$ cat src/rtl/tutorial_control_unit.sv
// Instruction sequencer for the tutorial Datapath: accepts one encoded instruction,
// then steps the register strobes and immediates through its T-states.
module tutorial_control_unit #(
  parameter int IMM_W = 8,
  parameter int CNT_W = 16
) (
  input  logic               clock,
  input  logic               clear,
  input  logic               instr_valid,
  output logic               instr_ready,
  input  logic [8+IMM_W-1:0] instr,
  output logic               RAout,
  output logic               RBout,
  output logic               RZout,
  output logic               RAin,
  output logic               RBin,
  output logic               RZin,
  output logic [IMM_W-1:0]   AddImmediate,
  output logic [IMM_W-1:0]   RegisterAImmediate,
  output logic               done,
  output logic               illegal,
  output logic               halted,
  output logic [CNT_W-1:0]   retired
);

  localparam int INSTR_W = 8 + IMM_W;

  typedef enum logic [2:0] {
    ST_IDLE,
    ST_DEC,
    ST_S1,
    ST_S2,
    ST_HLT
  } state_e;

  localparam logic [3:0] OP_NOP  = 4'h0;
  localparam logic [3:0] OP_LDI  = 4'h1;
  localparam logic [3:0] OP_ADDI = 4'h2;
  localparam logic [3:0] OP_MV   = 4'h3;
  localparam logic [3:0] OP_HALT = 4'hF;

  localparam logic [1:0] REG_A = 2'd0;
  localparam logic [1:0] REG_B = 2'd1;
  localparam logic [1:0] REG_Z = 2'd2;

  typedef struct packed {
    logic             ready;
    logic             a_out;
    logic             b_out;
    logic             z_out;
    logic             a_in;
    logic             b_in;
    logic             z_in;
    logic [IMM_W-1:0] add_imm;
    logic [IMM_W-1:0] reg_a_imm;
    logic             done;
    logic             illegal;
    logic             halted;
  } ctrl_t;

  function automatic logic legal_instr(input logic [INSTR_W-1:0] ir);
    logic [3:0] op;
    logic [1:0] rd;
    logic [1:0] rs;
    op = ir[INSTR_W-1 -: 4];
    rd = ir[IMM_W+3 -: 2];
    rs = ir[IMM_W+1 -: 2];
    case (op)
      OP_NOP, OP_HALT: return 1'b1;
      OP_LDI:          return rd == REG_A;
      OP_ADDI:         return (rd == REG_A || rd == REG_B) && (rs == REG_A || rs == REG_B);
      OP_MV:           return (rd == REG_A || rd == REG_B) && (rs != 2'd3) && (rd != rs);
      default:         return 1'b0;
    endcase
  endfunction

  // Moore decode: every control output is a pure function of (state, IR).
  function automatic ctrl_t decode(input state_e st, input logic [INSTR_W-1:0] ir);
    ctrl_t            c;
    logic [3:0]       op;
    logic [1:0]       rd;
    logic [1:0]       rs;
    logic [IMM_W-1:0] imm;
    c   = '0;
    op  = ir[INSTR_W-1 -: 4];
    rd  = ir[IMM_W+3 -: 2];
    rs  = ir[IMM_W+1 -: 2];
    imm = ir[IMM_W-1:0];
    case (st)
      ST_IDLE: c.ready = 1'b1;
      ST_DEC: begin
        if (!legal_instr(ir)) begin
          c.done    = 1'b1;
          c.illegal = 1'b1;
        end else if (op == OP_NOP || op == OP_HALT) begin
          c.done = 1'b1;
        end
      end
      ST_S1: begin
        if (op == OP_LDI) begin
          c.reg_a_imm = imm;
          c.a_in      = 1'b1;
          c.done      = 1'b1;
        end else begin
          c.a_out = (rs == REG_A);
          c.b_out = (rs == REG_B);
          c.z_out = (rs == REG_Z);
          if (op == OP_ADDI) begin
            c.add_imm = imm;
            c.z_in    = 1'b1;
          end else begin
            c.a_in = (rd == REG_A);
            c.b_in = (rd == REG_B);
            c.done = 1'b1;
          end
        end
      end
      ST_S2: begin
        c.z_out = 1'b1;
        c.a_in  = (rd == REG_A);
        c.b_in  = (rd == REG_B);
        c.done  = 1'b1;
      end
      ST_HLT:  c.halted = 1'b1;
      default: c = '0;
    endcase
    return c;
  endfunction

  state_e             state_q, state_d;
  logic [INSTR_W-1:0] ir_q, ir_d;
  ctrl_t              ctrl_q, ctrl_d;
  logic [CNT_W-1:0]   retired_q, retired_d;
  logic [3:0]         ir_op;

  assign ir_op = ir_q[INSTR_W-1 -: 4];

  // NOTE: every variable gets a default at the top of always_comb so no path can infer a latch.
  always_comb begin
    state_d   = state_q;
    ir_d      = ir_q;
    retired_d = retired_q;
    case (state_q)
      ST_IDLE: begin
        if (instr_valid && ctrl_q.ready) begin
          ir_d    = instr;
          state_d = ST_DEC;
        end
      end
      ST_DEC: begin
        if (!legal_instr(ir_q) || ir_op == OP_NOP) state_d = ST_IDLE;
        else if (ir_op == OP_HALT)                 state_d = ST_HLT;
        else                                       state_d = ST_S1;
      end
      ST_S1:   state_d = (ir_op == OP_ADDI) ? ST_S2 : ST_IDLE;
      ST_S2:   state_d = ST_IDLE;
      ST_HLT:  state_d = ST_HLT;
      default: state_d = ST_IDLE;
    endcase
    // Outputs are registered from the next state so they line up with state_q.
    ctrl_d = decode(state_d, ir_d);
    if (ctrl_q.done && !ctrl_q.illegal) retired_d = retired_q + {{(CNT_W-1){1'b0}}, 1'b1};
  end

  // NOTE: sequential state uses non-blocking assignments so all flops update together at the edge.
  always_ff @(posedge clock) begin
    if (clear) begin
      state_q   <= ST_IDLE;
      ir_q      <= '0;
      ctrl_q    <= decode(ST_IDLE, '0);
      retired_q <= '0;
    end else begin
      state_q   <= state_d;
      ir_q      <= ir_d;
      ctrl_q    <= ctrl_d;
      retired_q <= retired_d;
    end
  end

  assign instr_ready        = ctrl_q.ready;
  assign RAout              = ctrl_q.a_out;
  assign RBout              = ctrl_q.b_out;
  assign RZout              = ctrl_q.z_out;
  assign RAin               = ctrl_q.a_in;
  assign RBin               = ctrl_q.b_in;
  assign RZin               = ctrl_q.z_in;
  assign AddImmediate       = ctrl_q.add_imm;
  assign RegisterAImmediate = ctrl_q.reg_a_imm;
  assign done               = ctrl_q.done;
  assign illegal            = ctrl_q.illegal;
  assign halted             = ctrl_q.halted;
  assign retired            = retired_q;

endmodule

$ cat config.mk
export PLATFORM = asap7
export DESIGN_NAME = tutorial_control_unit
export DESIGN_NICKNAME = d
export VERILOG_FILES = /design/src/rtl/tutorial_control_unit.sv
export SDC_FILE = /design/constraint.sdc
export NUM_CORES = 1
export LEC_CHECK = 0
export BUFFER_PORTS_ARGS = -buffer_cell BUFx3_ASAP7_75t_R
export CAP_MARGIN = 5
export CORE_MARGIN = 1
export CORE_UTILIZATION = 50
export CORNER = TC
export CTS_BUF_LIST = BUFx8_ASAP7_75t_R BUFx16f_ASAP7_75t_R
export DETAILED_ROUTE_END_ITERATION = 7
export GPL_TIMING_DRIVEN = 0
export HOLD_SLACK_MARGIN = 6.0
export PLACE_DENSITY = 0.76
export SYNTH_ARGS = -nofsm -noshare
export SYNTH_HDL_FRONTEND = slang
export SYNTH_SLANG_ARGS = --single-unit
export TNS_END_PERCENT = 5
$ cat constraint.sdc
# times in ps, capacitances in fF
create_clock -name clock -period 320 [get_ports clock]
set_input_delay 48 -clock clock [delete_from_list [all_inputs] [get_ports clock]]
set_output_delay 48 -clock clock [all_outputs]
set_load 2 [all_outputs]
Word level (Yosys, flattened, before mapping). Index checks and enable logic that the tools add are counted.

Input port bits: 19. Logic and storage cells: 99. Register bits after elaboration: 61.

Eq/ne operators: 24. Bitwise logic cells: 4. Reduce and logical (&&, ||, !) cells: 30. Muxes and demuxes: 25. Add/sub/neg operators: 1.

Operator list (number): $mux W16 (2); $add A16 B1 Y16 const B (1); $eq A4 B2 Y1 const B (4); $pmux W3 S4 (1); $mux W1 (11); $mux W10 (1); $eq A3 B2 Y1 const B (3); $mux W3 (3); $mux W9 (1); $eq A2 B1 Y1 const B (4); $eq A4 B1 Y1 const B (2); $eq A4 B4 Y1 const B (2); $logic_and A1 B1 Y1 (8); $logic_not A2 Y1 (4); $logic_not A4 Y1 (2); $pmux W1 S4 (2); $eq A3 B1 Y1 const B (2); $eq A3 B3 Y1 const B (2); $logic_not A3 Y1 (2); $logic_or A1 B1 Y1 (6); $pmux W3 S2 (1); $reduce_or A2 Y1 (3); $reduce_or A3 Y1 (2); $mux W2 (2); other kinds (7) (13).

Logic depth before layout (Yosys ltp). Gate-level depths: netlist of the first run.

Depth after elaboration: 14. Gate-level depth with buffers: 8. Gate-level depth less buffers: 6.

Worst setup path after synthesis of the first run. OpenSTA, ideal clock, no wires.

Kind: register -> register. Start point: reg ir_q[13]. End point: reg ctrl_q (netlist bit AddImmediate[7]). Slack: 8.2 ps. Buffers on the path: 2. Stages on the path, launching flop included: 9. Arrival: 291.0 ps. Data required time: 299.2 ps. Library setup time: 20.8 ps. Cells stage by stage: DFFHQNx1 -> BUFx6f -> OR4x1 -> AND2x2 -> OR5x1 -> OR2x6 -> OR3x1 -> BUFx6f -> NOR2x2.

Word-level cells in the longest chain between the ends: 11.

Ends and longest elaborated chain: from (decl) (RTL line 131) `logic [INSTR_W-1:0] ir_q, ir_d;`; from (signal assigned) (RTL line 174) `ir_q <= ir_d;`; $eq A4 B4 Y1 or $logic_not A4 Y1 (tied branches) (RTL line 68, 152, 151); $reduce_or A2 Y1 (RTL line 68) `case (op)`; $pmux W1 S4 (RTL line 68); $mux W1 (RTL line 143) `case (state_q)`; $logic_not A1 Y1 (RTL line 151) `if (!legal_instr(ir_q) || ir_op == OP_NOP) state_d = ST_IDLE;`; $logic_or A1 B1 Y1 (RTL line 151); $mux W3 (RTL line 151); $pmux W3 S4 (RTL line 143); $eq A3 B2 Y1 (RTL line 89) `case (st)`; $not A1 Y1 (no source line); $reduce_or A4 Y1 (no source line) *; to (signal assigned) (RTL line 170) `ctrl_q <= decode(ST_IDLE, '0);`; to (signal assigned) (RTL line 175) `ctrl_q <= ctrl_d;`; to (decl) (RTL line 132) `ctrl_t ctrl_q, ctrl_d;`.

Mark *: on every way between the ends. The rest lies on a longest branch, timed or not. The select of a mux whose other input is x is not followed. A chain may end at the register's enable or synchronous reset.

Worst setup path after layout of the first run.
Start point: reg ir_q[13]. End point: reg ctrl_q (netlist bit AddImmediate[4]).

Same word-level chain as after synthesis.

==> results.toml, run 1 <==
[sta]
postLayoutSetupSlackWorst_ps = -0.848
final_worst_path_period_share_pct = 100
fin_crit_ps = 321
tns_ps = -2.58
tightestPinTransition_ps = 60.6
rsz0062_at_grt = "yes"
finalSetupViolations = 5
timing.max_slew.rel_slack_pct = 81.1
finalHoldWorstSlack_ps = 25.7
timing.final.hold_violations = 0
slew_viol_final = 0
max_freq_mhz = 3120
skew_ps = 3.16

[worst_setup_path]
timing.critical_path.from_type = "register"
critical_path_peak_fanout = 5
worst-endpoint-required_ps = 359
cp_data_arrival_time_ps = 360
setup.worst_path.end_class = "register"
path_class = "reg2reg"

[clocking]
worstSkewPairLatency_ps = 52
cts_hold_buffers = 0
cts-htree-levels = 3
clk_path_buf_depth = 2
clockRootBuffer = "BUFx8"
worst_setup_hold_path_clk_slew_ps = 15
clock-sinks = 60
cts_tree = "built"
cts_buffers = 9

[logic_synthesis]
yosysTopAreaCell = "DFFHQNx1"
synth_cell_type_count = 32
synthesis.area_um2 = 39.2
synthFlopType = "DFFHQNx1"
synth_sequential_area_ratio_pct = 44.7
yosysWarnings = 1
synth.avg_cell_area_um2 = 0.129
asyncSetResetFlopFracSynth_pct = 0
synth.ff_latch_count = 60
post-synth-top-area-fraction_pct = 44.7
syn_nets = 323
ys_top_cells_by_area = "DFFHQNx1 (45%), NOR2x1 (6.7%), INVx1 (6.3%)"
post_synth_inst_count = 304

[drt]
detailedRoute.firstIterationViolations = 63
wl_per_cell_um = 1.53
number_of_design_rule_violations_left_after_detail_routing = 0
detail_route.wirelength_um = 693
route.vias.total = 2699
postRouteAntennaNets = 0
average_vias_per_placed_instance = 5.94
drt_pre_antenna_iters = 2

[placed_design]
last_weighted_congestion_value_of_the_routability_driven_placer = 0.500
placed_cell_area_um2 = 46.3
io_buffers = 60
dp.final_hpwl_um = 539
dpl.cell_count = 428
post_place_setup_slack_ps = -7.34

[die]
chipHeight_um = 10.9
num_rows = 32
fp.dieW_um = 10.9
effective_utilization_at_floorplan_pct = 51.5
dieArea_um2 = 118
floorplan.core_area_um2 = 76.0
num_io_pins = 61

[outcome]
violations = "setup timing"
outcome = "complete, but fails checks"

[min_path]
holdCritPathClass = "in2reg"

[cells_and_area]
num_antenna_cells = 0
area_growth_pct = 26.0
instances_no_fill = 454
fraction_of_layout_cells_with_a_size_suffix_above_1_pct = 35.4
final_net_count = 404
post_route_cell_area_um2 = 49.4

[pwr]
static-leakage-power_nw = 48.4
ir_worst_vdd_v = 0.00271
power.density_cell_area_mw_per_mm2 = 10400

[grt]
grt_first_pass_wirelength_um = 1150
total_global_routing_overflow = 0
grt_util_all_layers_pct = 7.49
first_global_vias = 2658
grt_start_max_net_pins = 11

[flow_run]
cap_viol_max_count = 0
-- flip-flops by register name (all words and copies together), names as in the netlist --
register            flops
RegisterAImmediate      8
RAin                    1
retired                16
illegal                 1
RZout                   1
RAout                   1
halted                  1
state_q                 2
RZin                    1
AddImmediate            8
RBin                    1
instr_ready             1
RBout                   1
done                    1
ir_q                   16
-- routing by layer --
| layer | vias to the layer above | part of all wire, % | wire [um] | track usage (%) |
|---|---|---|---|---|
| M7 | - | 0 | 0 | 0 |
| M6 | 0 | 0 | 0 | 0 |
| M5 | 0 | 4.5 | 31 | 2.99 |
| M4 | 35 | 8.7 | 60 | 2.91 |
| M3 | 148 | 48 | 332 | 14.9 |
| M2 | 1379 | 39 | 269 | 15.8 |
| M1 | 1137 | - | - | - |
-- synthesized netlist by cell type (3+ instances only) --
cell type	instances
AO21x1	19
OA211x2	6
INVx1	56
BUFx2	9
BUFx6f	3
AND5x1	3
OR4x1	5
AND3x1	17
OR3x1	13
OAI21x1	4
AND4x1	8
NOR2x1	30
DFFHQNx1	60
AND2x2	8
NAND2x1	16
AOI21x1	7
OR5x1	3
NOR2x2	9
XNOR2x2	4
OR2x2	7
-- cells in the final DEF, fill, tap and decap left out, types with 2 or more instances in the layout --
master | netlist | routed
XNOR2x1 | 2 | 2
OA21x2 | 2 | 2
INVx3 | 1 | 2
OR5x1 | 3 | 3
AO21x1 | 19 | 19
XNOR2x2 | 4 | 4
BUFx3 | 2 | 72
BUFx6f | 3 | 4
NOR2x1 | 30 | 30
DFFHQNx1 | 60 | 60
OA211x2 | 6 | 6
AND3x1 | 17 | 17
AND4x1 | 8 | 8
BUFx8 | 0 | 10
NAND3x1 | 2 | 2
BUFx2 | 9 | 8
AND5x1 | 3 | 3
AOI21x1 | 7 | 7
OR4x1 | 5 | 5
OR2x2 | 7 | 7
NAND2x1 | 16 | 16
AOI211x1 | 2 | 2
AND2x2 | 8 | 8
NOR2x2 | 9 | 9
OR3x1 | 13 | 13
INVx2 | 0 | 2
OAI21x1 | 4 | 4
INVx1 | 56 | 58
-- stage by stage --
step / total power, mW / utilization, %
6_report: 0.516 / 64.9
5_1_grt: 0.530 / 64.9
4_1_cts: 0.516 / 64.3
3_5_place_dp: 0.323 / 60.9
3_3_place_gp: 0.322 / 60.9
2_1_floorplan: 0.307 / -
-- final cells by class --
cell class                      instances  area [um2]
Inverter                               57        2.52
Sequential cell                        60        17.5
Multi-Input combinational cell        173        17.9
Tap cell                               64        1.87
Fill cell                             423        26.7
Clock buffer                           10        1.75
Timing Repair Buffer                   70        6.18
Clock inverter                          6       0.379
Buffer                                 14        1.28
-- worst paths after layout --
kind | startpoint | end | slack, ps | cells after the start
max reg2reg | ir_q[13] | AddImmediate[4] | -0.8 | 8
min | instr[10] | ir_q[10] | 26 | 3
max | ir_q[13] | AddImmediate[4] | -0.8 | 8
min reg2reg | state_q[1] | halted | 65 | 1
-- where the power goes --
group	switching (mW)	internal (mW)
Sequential	0.00423	0.234
Combinational	0.0453	0.0355
Clock	0.0850	0.111
Total	0.135	0.381
-- timing repair --
action | 4_1_cts | 5_1_grt
resized for setup | 2 | 1
cloned | 1 | 0
pin swaps | 2 | 4
endpoints found under the hold margin | 0 | 0
setup buffers | 4 | 5
endpoints found under the setup margin | 8 | 9
-- cells by family (layout without fill, tap and decap cells) --
kind of cell	count (synthesis)	after routing	synth area share, %
compound gates	44	44	12.6
buf+inv	71	157	9.68
simple gates	123	123	30.5
xor+xnor	6	6	2.53
flops	60	60	44.7
-- worst max-delay path, cell delays in order (launching register included) --
cell and delay, ps:
DFFHQNx1 52, BUFx6f 22, OR4x1 43, AND2x2 24, OR5x1 52, OR2x6 32, OR3x1 39, BUFx6f 28
NOR2x2 12
Power figures use the tool's default switching activity.
==> inputs of run 2 (changes only) <==
- GPL_ROUTABILITY_DRIVEN: not set -> 1
- PLACE_DENSITY: 0.76 -> 0.83
==> results.toml, run 2 (synthesis results as in run 1) <==
[outcome]
outcome = "completed"

[placed_design]
dp.final_hpwl_um = 536
io_buffers = 60
last_weighted_congestion_value_of_the_routability_driven_placer = 0.486
placed_cell_area_um2 = 46.3
post_place_setup_slack_ps = -7.03

[worst_setup_path]
worst-path-buf-inv = 2
path_class = "reg2reg"
cp_cell_sequence = "BUFx3 -> OR4x1 -> OA211x2 -> OA211x2 -> OR2x6 -> OR3x1 -> BUFx6f -> NOR2x2"
critPathMostFrequentCell = "OA211x2"
critical_path_peak_fanout = 5
timing.critical_path.slowest_cell_delay_ps = 48
crit_slowest_cell = "DFFHQNx1"
setup.worst_path.end_class = "register"
worst_path_dominant_cell_family = "simple AND/OR/NAND/NOR gates"
timing.critical_path.from_type = "register"
cp_data_arrival_time_ps = 359
worst-endpoint-required_ps = 360

[sta]
postLayoutSetupSlackWorst_ps = 1.74
timing.final.hold_violations = 0
slew_viol_final = 0
finalHoldWorstSlack_ps = 26.4
final_worst_path_period_share_pct = 99.5
rsz0062_at_grt = "yes"
fin_crit_ps = 318
timing.max_slew.rel_slack_pct = 80.0
skew_ps = 3.16
max_freq_mhz = 3140
tightestPinTransition_ps = 64.1
finalSetupViolations = 0

[grt]
first_global_vias = 2623
grt_start_max_net_pins = 12
grt_util_all_layers_pct = 7.53
grt_first_pass_wirelength_um = 1160
total_global_routing_overflow = 0

[drt]
average_vias_per_placed_instance = 5.95
drt_pre_antenna_iters = 4
detailedRoute.firstIterationViolations = 82
postRouteAntennaNets = 0
wl_per_cell_um = 1.55
drt-m2-wl_um = 266
m4WireLength_um = 54
route.top_layer_used = "M5"
detail_route.wirelength_um = 695
number_of_design_rule_violations_left_after_detail_routing = 0
route.vias.total = 2670
detailroute.wirelength.m3_um = 343

[die]
num_io_pins = 61
fp.dieW_um = 10.9
dieArea_um2 = 118
floorplan.core_area_um2 = 76.0
effective_utilization_at_floorplan_pct = 51.5
num_rows = 32
chipHeight_um = 10.9

[cells_and_area]
ff_latch_area_um2 = 17.5
final_core_util_pct = 64.6
num_antenna_cells = 0
final_net_count = 399
multi_input_comb_area_um2 = 17.9
post_route_cell_area_um2 = 49.1
nFillCells = 391
area_growth_pct = 25.4
layout.cells.most_common = "BUFx3"
fraction_of_layout_cells_with_a_size_suffix_above_1_pct = 35.3
layout_common_cells = "BUFx3 (67), DFFHQNx1 (59), INVx1 (56)"

[clocking]
worstSkewPairLatency_ps = 53
cts_tree = "built"
clk_path_buf_depth = 2
cts-htree-levels = 3
clock-sinks = 60
cts_buffers = 9
worst_setup_hold_path_clk_slew_ps = 15
clockRootBuffer = "BUFx8"

[pwr]
fin_total_pwr_mw = 0.532
static-leakage-power_nw = 47.8
power.density_cell_area_mw_per_mm2 = 10800
ir_worst_vdd_v = 0.00322

[flow_run]
cap_viol_max_count = 0

[min_path]
holdCritPathClass = "in2reg"
-- run 2: cell types whose count changed in the layout (fill, tap and decap cells not counted), sizes merged --
cell and delta:
BUF -5
-- run 2: final timing paths --
kind,startpoint,endpoint,slack [ps],cells after the start
min,instr[10],ir_q[10],26,3
max reg2reg,ir_q[15],AddImmediate[7],2,8
min reg2reg,state_q[1],halted,65,1
max,ir_q[15],AddImmediate[7],2,8
-- run 2: power breakdown --
group / internal, mW / switching, mW / total [mW]
registers: 0.234 / 0.00416 / 0.238
logic: 0.0348 / 0.0455 / 0.0803
clock network: 0.123 / 0.0902 / 0.213
total: 0.392 / 0.140 / 0.532
-- run 2: worst register-to-register path: stages, from the launching register on --
cell,delay [ps]
DFFHQNx1,48
BUFx3,24
OR4x1,45
OA211x2,39
OA211x2,39
OR2x6,30
OR3x1,38
BUFx6f,28
NOR2x2,15
-- run 2: metrics by stage --
| stage | cells | setup TNS (ps) |
|---|---|---|
| final | 449 | 0 |
| after global routing | 449 | -49.5 |
| after CTS | 446 | 0 |
| after detailed placement | 428 | -50.0 |
| after global placement | 428 | -41.7 |
| after floorplan | 304 | 0 |
-- run 2: what timing repair did --
action,in CTS,in global routing
endpoints found under the setup margin,8,17
cloned,0,1
pin swaps,0,2
hold buffers,0,0
gates resized for setup,1,3
setup buffers,2,2
hold endpoints to repair,0,0
-- run 2: per-layer routing --
layer,track usage (%),vias to the layer above
M1,-,1126
M4,3.24,43
M7,0,-
M2,15.3,1385
M5,3.13,0
M6,0,0
M3,15.1,116
-- run 2: area by class of cell --
class                      instances  area share [%]
tap                               64            3.80
buffer                            14            2.61
multi-input combinational        173            36.4
sequential                        60            35.6
clock buffer                      10            3.86
timing repair buffer              65            11.7
clock inverter                     6           0.861
inverter                          57            5.14
==> inputs of run 3 (changes only) <==
- CORE_UTILIZATION: 50 -> 52
- CTS_BUF_LIST: BUFx8_ASAP7_75t_R BUFx16f_ASAP7_75t_R -> BUFx8_ASAP7_75t_R
- PLACE_DENSITY: 0.83 -> 0.86
- RECOVER_POWER: not set -> 100
==> results.toml, run 3 (synthesis results as in run 1) <==
[outcome]
outcome = "complete, but fails checks"
violations = "setup timing"

[die]
dieArea_um2 = 114
fp.dieW_um = 10.7
num_rows = 31
floorplan.core_area_um2 = 72.3
num_io_pins = 61
chipHeight_um = 10.7
effective_utilization_at_floorplan_pct = 54.2

[cells_and_area]
final_core_util_pct = 66.9
layout_common_cells = "DFFHQNx1 (60), INVx1 (57), BUFx2 (52)"
fraction_of_layout_cells_with_a_size_suffix_above_1_pct = 35.1
layout.cells.most_common = "DFFHQNx1"
area_growth_pct = 23.5
final_net_count = 401
num_antenna_cells = 0

[clocking]
worst_setup_hold_path_clk_slew_ps = 15
worstSkewPairLatency_ps = 52
cts-htree-levels = 3
clk_path_buf_depth = 2
clockRootBuffer = "BUFx8"
cts_hold_buffers = 0
cts_tree = "built"
clock-sinks = 60
cts_buffers = 9

[grt]
total_global_routing_overflow = 0
grt_util_all_layers_pct = 8.04
grt_start_max_net_pins = 12
first_global_vias = 2740
grt_first_pass_wirelength_um = 1170

[pwr]
static-leakage-power_nw = 44.9
power.density_cell_area_mw_per_mm2 = 10600
ir_worst_vdd_v = 0.00313
fin_total_pwr_mw = 0.513

[placed_design]
dp.final_hpwl_um = 548
io_buffers = 60
last_weighted_congestion_value_of_the_routability_driven_placer = 0.500
post_place_setup_slack_ps = -7.17

[sta]
max_freq_mhz = 3110
tightestPinTransition_ps = 59.1
fin_crit_ps = 321
timing.final.hold_violations = 0
finalSetupViolations = 4
rsz0062_at_grt = "yes"
timing.max_slew.rel_slack_pct = 81.5
slew_viol_final = 0
skew_ps = 2.65
postLayoutSetupSlackWorst_ps = -1.46
final_worst_path_period_share_pct = 100

[worst_setup_path]
critPathMostFrequentCell = "BUFx6f"
cp_data_arrival_time_ps = 361
setup.worst_path.end_class = "register"
worst_path_dominant_cell_family = "simple AND/OR/NAND/NOR gates"
worst-path-buf-inv = 2
timing.critical_path.from_type = "register"
timing.critical_path.slowest_cell_delay_ps = 53
critical_path_peak_fanout = 7
path_class = "reg2reg"
crit_slowest_cell = "OR5x1"
cp_cell_sequence = "BUFx6f -> OR4x1 -> AND2x2 -> OR5x1 -> OR2x6 -> OR3x1 -> BUFx6f -> NOR2x2"
worst-endpoint-required_ps = 359

[drt]
drt_pre_antenna_iters = 3
number_of_design_rule_violations_left_after_detail_routing = 0
average_vias_per_placed_instance = 6.08
wl_per_cell_um = 1.57
route.vias.total = 2729
postRouteAntennaNets = 0
detailedRoute.firstIterationViolations = 41
detail_route.wirelength_um = 705

[min_path]
holdCritPathClass = "in2reg"

[flow_run]
cap_viol_max_count = 0
## run 3: cell types whose count changed in the layout (fill, tap and decap cells not counted), sizes merged
cell	before	now
BUF	89	90
INV	63	64
## run 3: layout make-up
class,instances,area [um2]
Timing Repair Buffer,67,5.31
Inverter,57,2.52
Sequential cell,60,17.5
Buffer,14,1.25
Multi-Input combinational cell,173,17.9
Fill cell,372,24.0
Tap cell,62,1.81
Clock buffer,9,1.57
Clock inverter,7,0.525
## run 3: through the flow
step / hold slack [ps] / cell area [um2] / cells / TNS [ps]
global route: 27.7 / 48.4 / 449 / -45.9
detailed placement: 64.9 / 46.2 / 426 / -60.6
finish: 28.8 / 48.4 / 449 / -4.84
CTS: 27.3 / 48.9 / 448 / 0
global placement: 63.7 / 46.2 / 426 / -34.8
floorplan: 60.1 / 39.2 / 304 / 0
## run 3: path summary, 6_finish.rpt
kind              start  cells after the start         endpoint  slack, ps
max            ir_q[13]                      8  AddImmediate[7]         -1
min           instr[10]                      3         ir_q[10]         29
max reg2reg    ir_q[13]                      8  AddImmediate[7]         -1
min reg2reg  state_q[1]                      1           halted         65
## run 3: worst reg2reg max path, stage delays in order (launching register included)
cell and delay (ps):
DFFHQNx1 52, BUFx6f 25, OR4x1 40, AND2x2 25
OR5x1 53, OR2x6 32, OR3x1 39, BUFx6f 28
NOR2x2 15
## run 3: where the power goes
part | switching [mW] | internal (mW)
combinational | 0.0459 | 0.0344
clock | 0.0906 | 0.104
sequential | 0.00413 | 0.234
## run 3: repair_timing
action	4_1_cts	5_1_grt
cloned	1	0
endpoints found under the setup margin	8	9
pin swaps	2	0
resized for setup	2	1
setup buffers	5	1
## run 3: metal layers
layer,wire length (um),global-route usage [%],vias to the layer above
M7,0,0,-
M6,0,0,0
M5,36,3.30,0
M4,68,3.79,40
M3,354,17.0,144
M2,246,15.2,1415
M1,-,-,1130
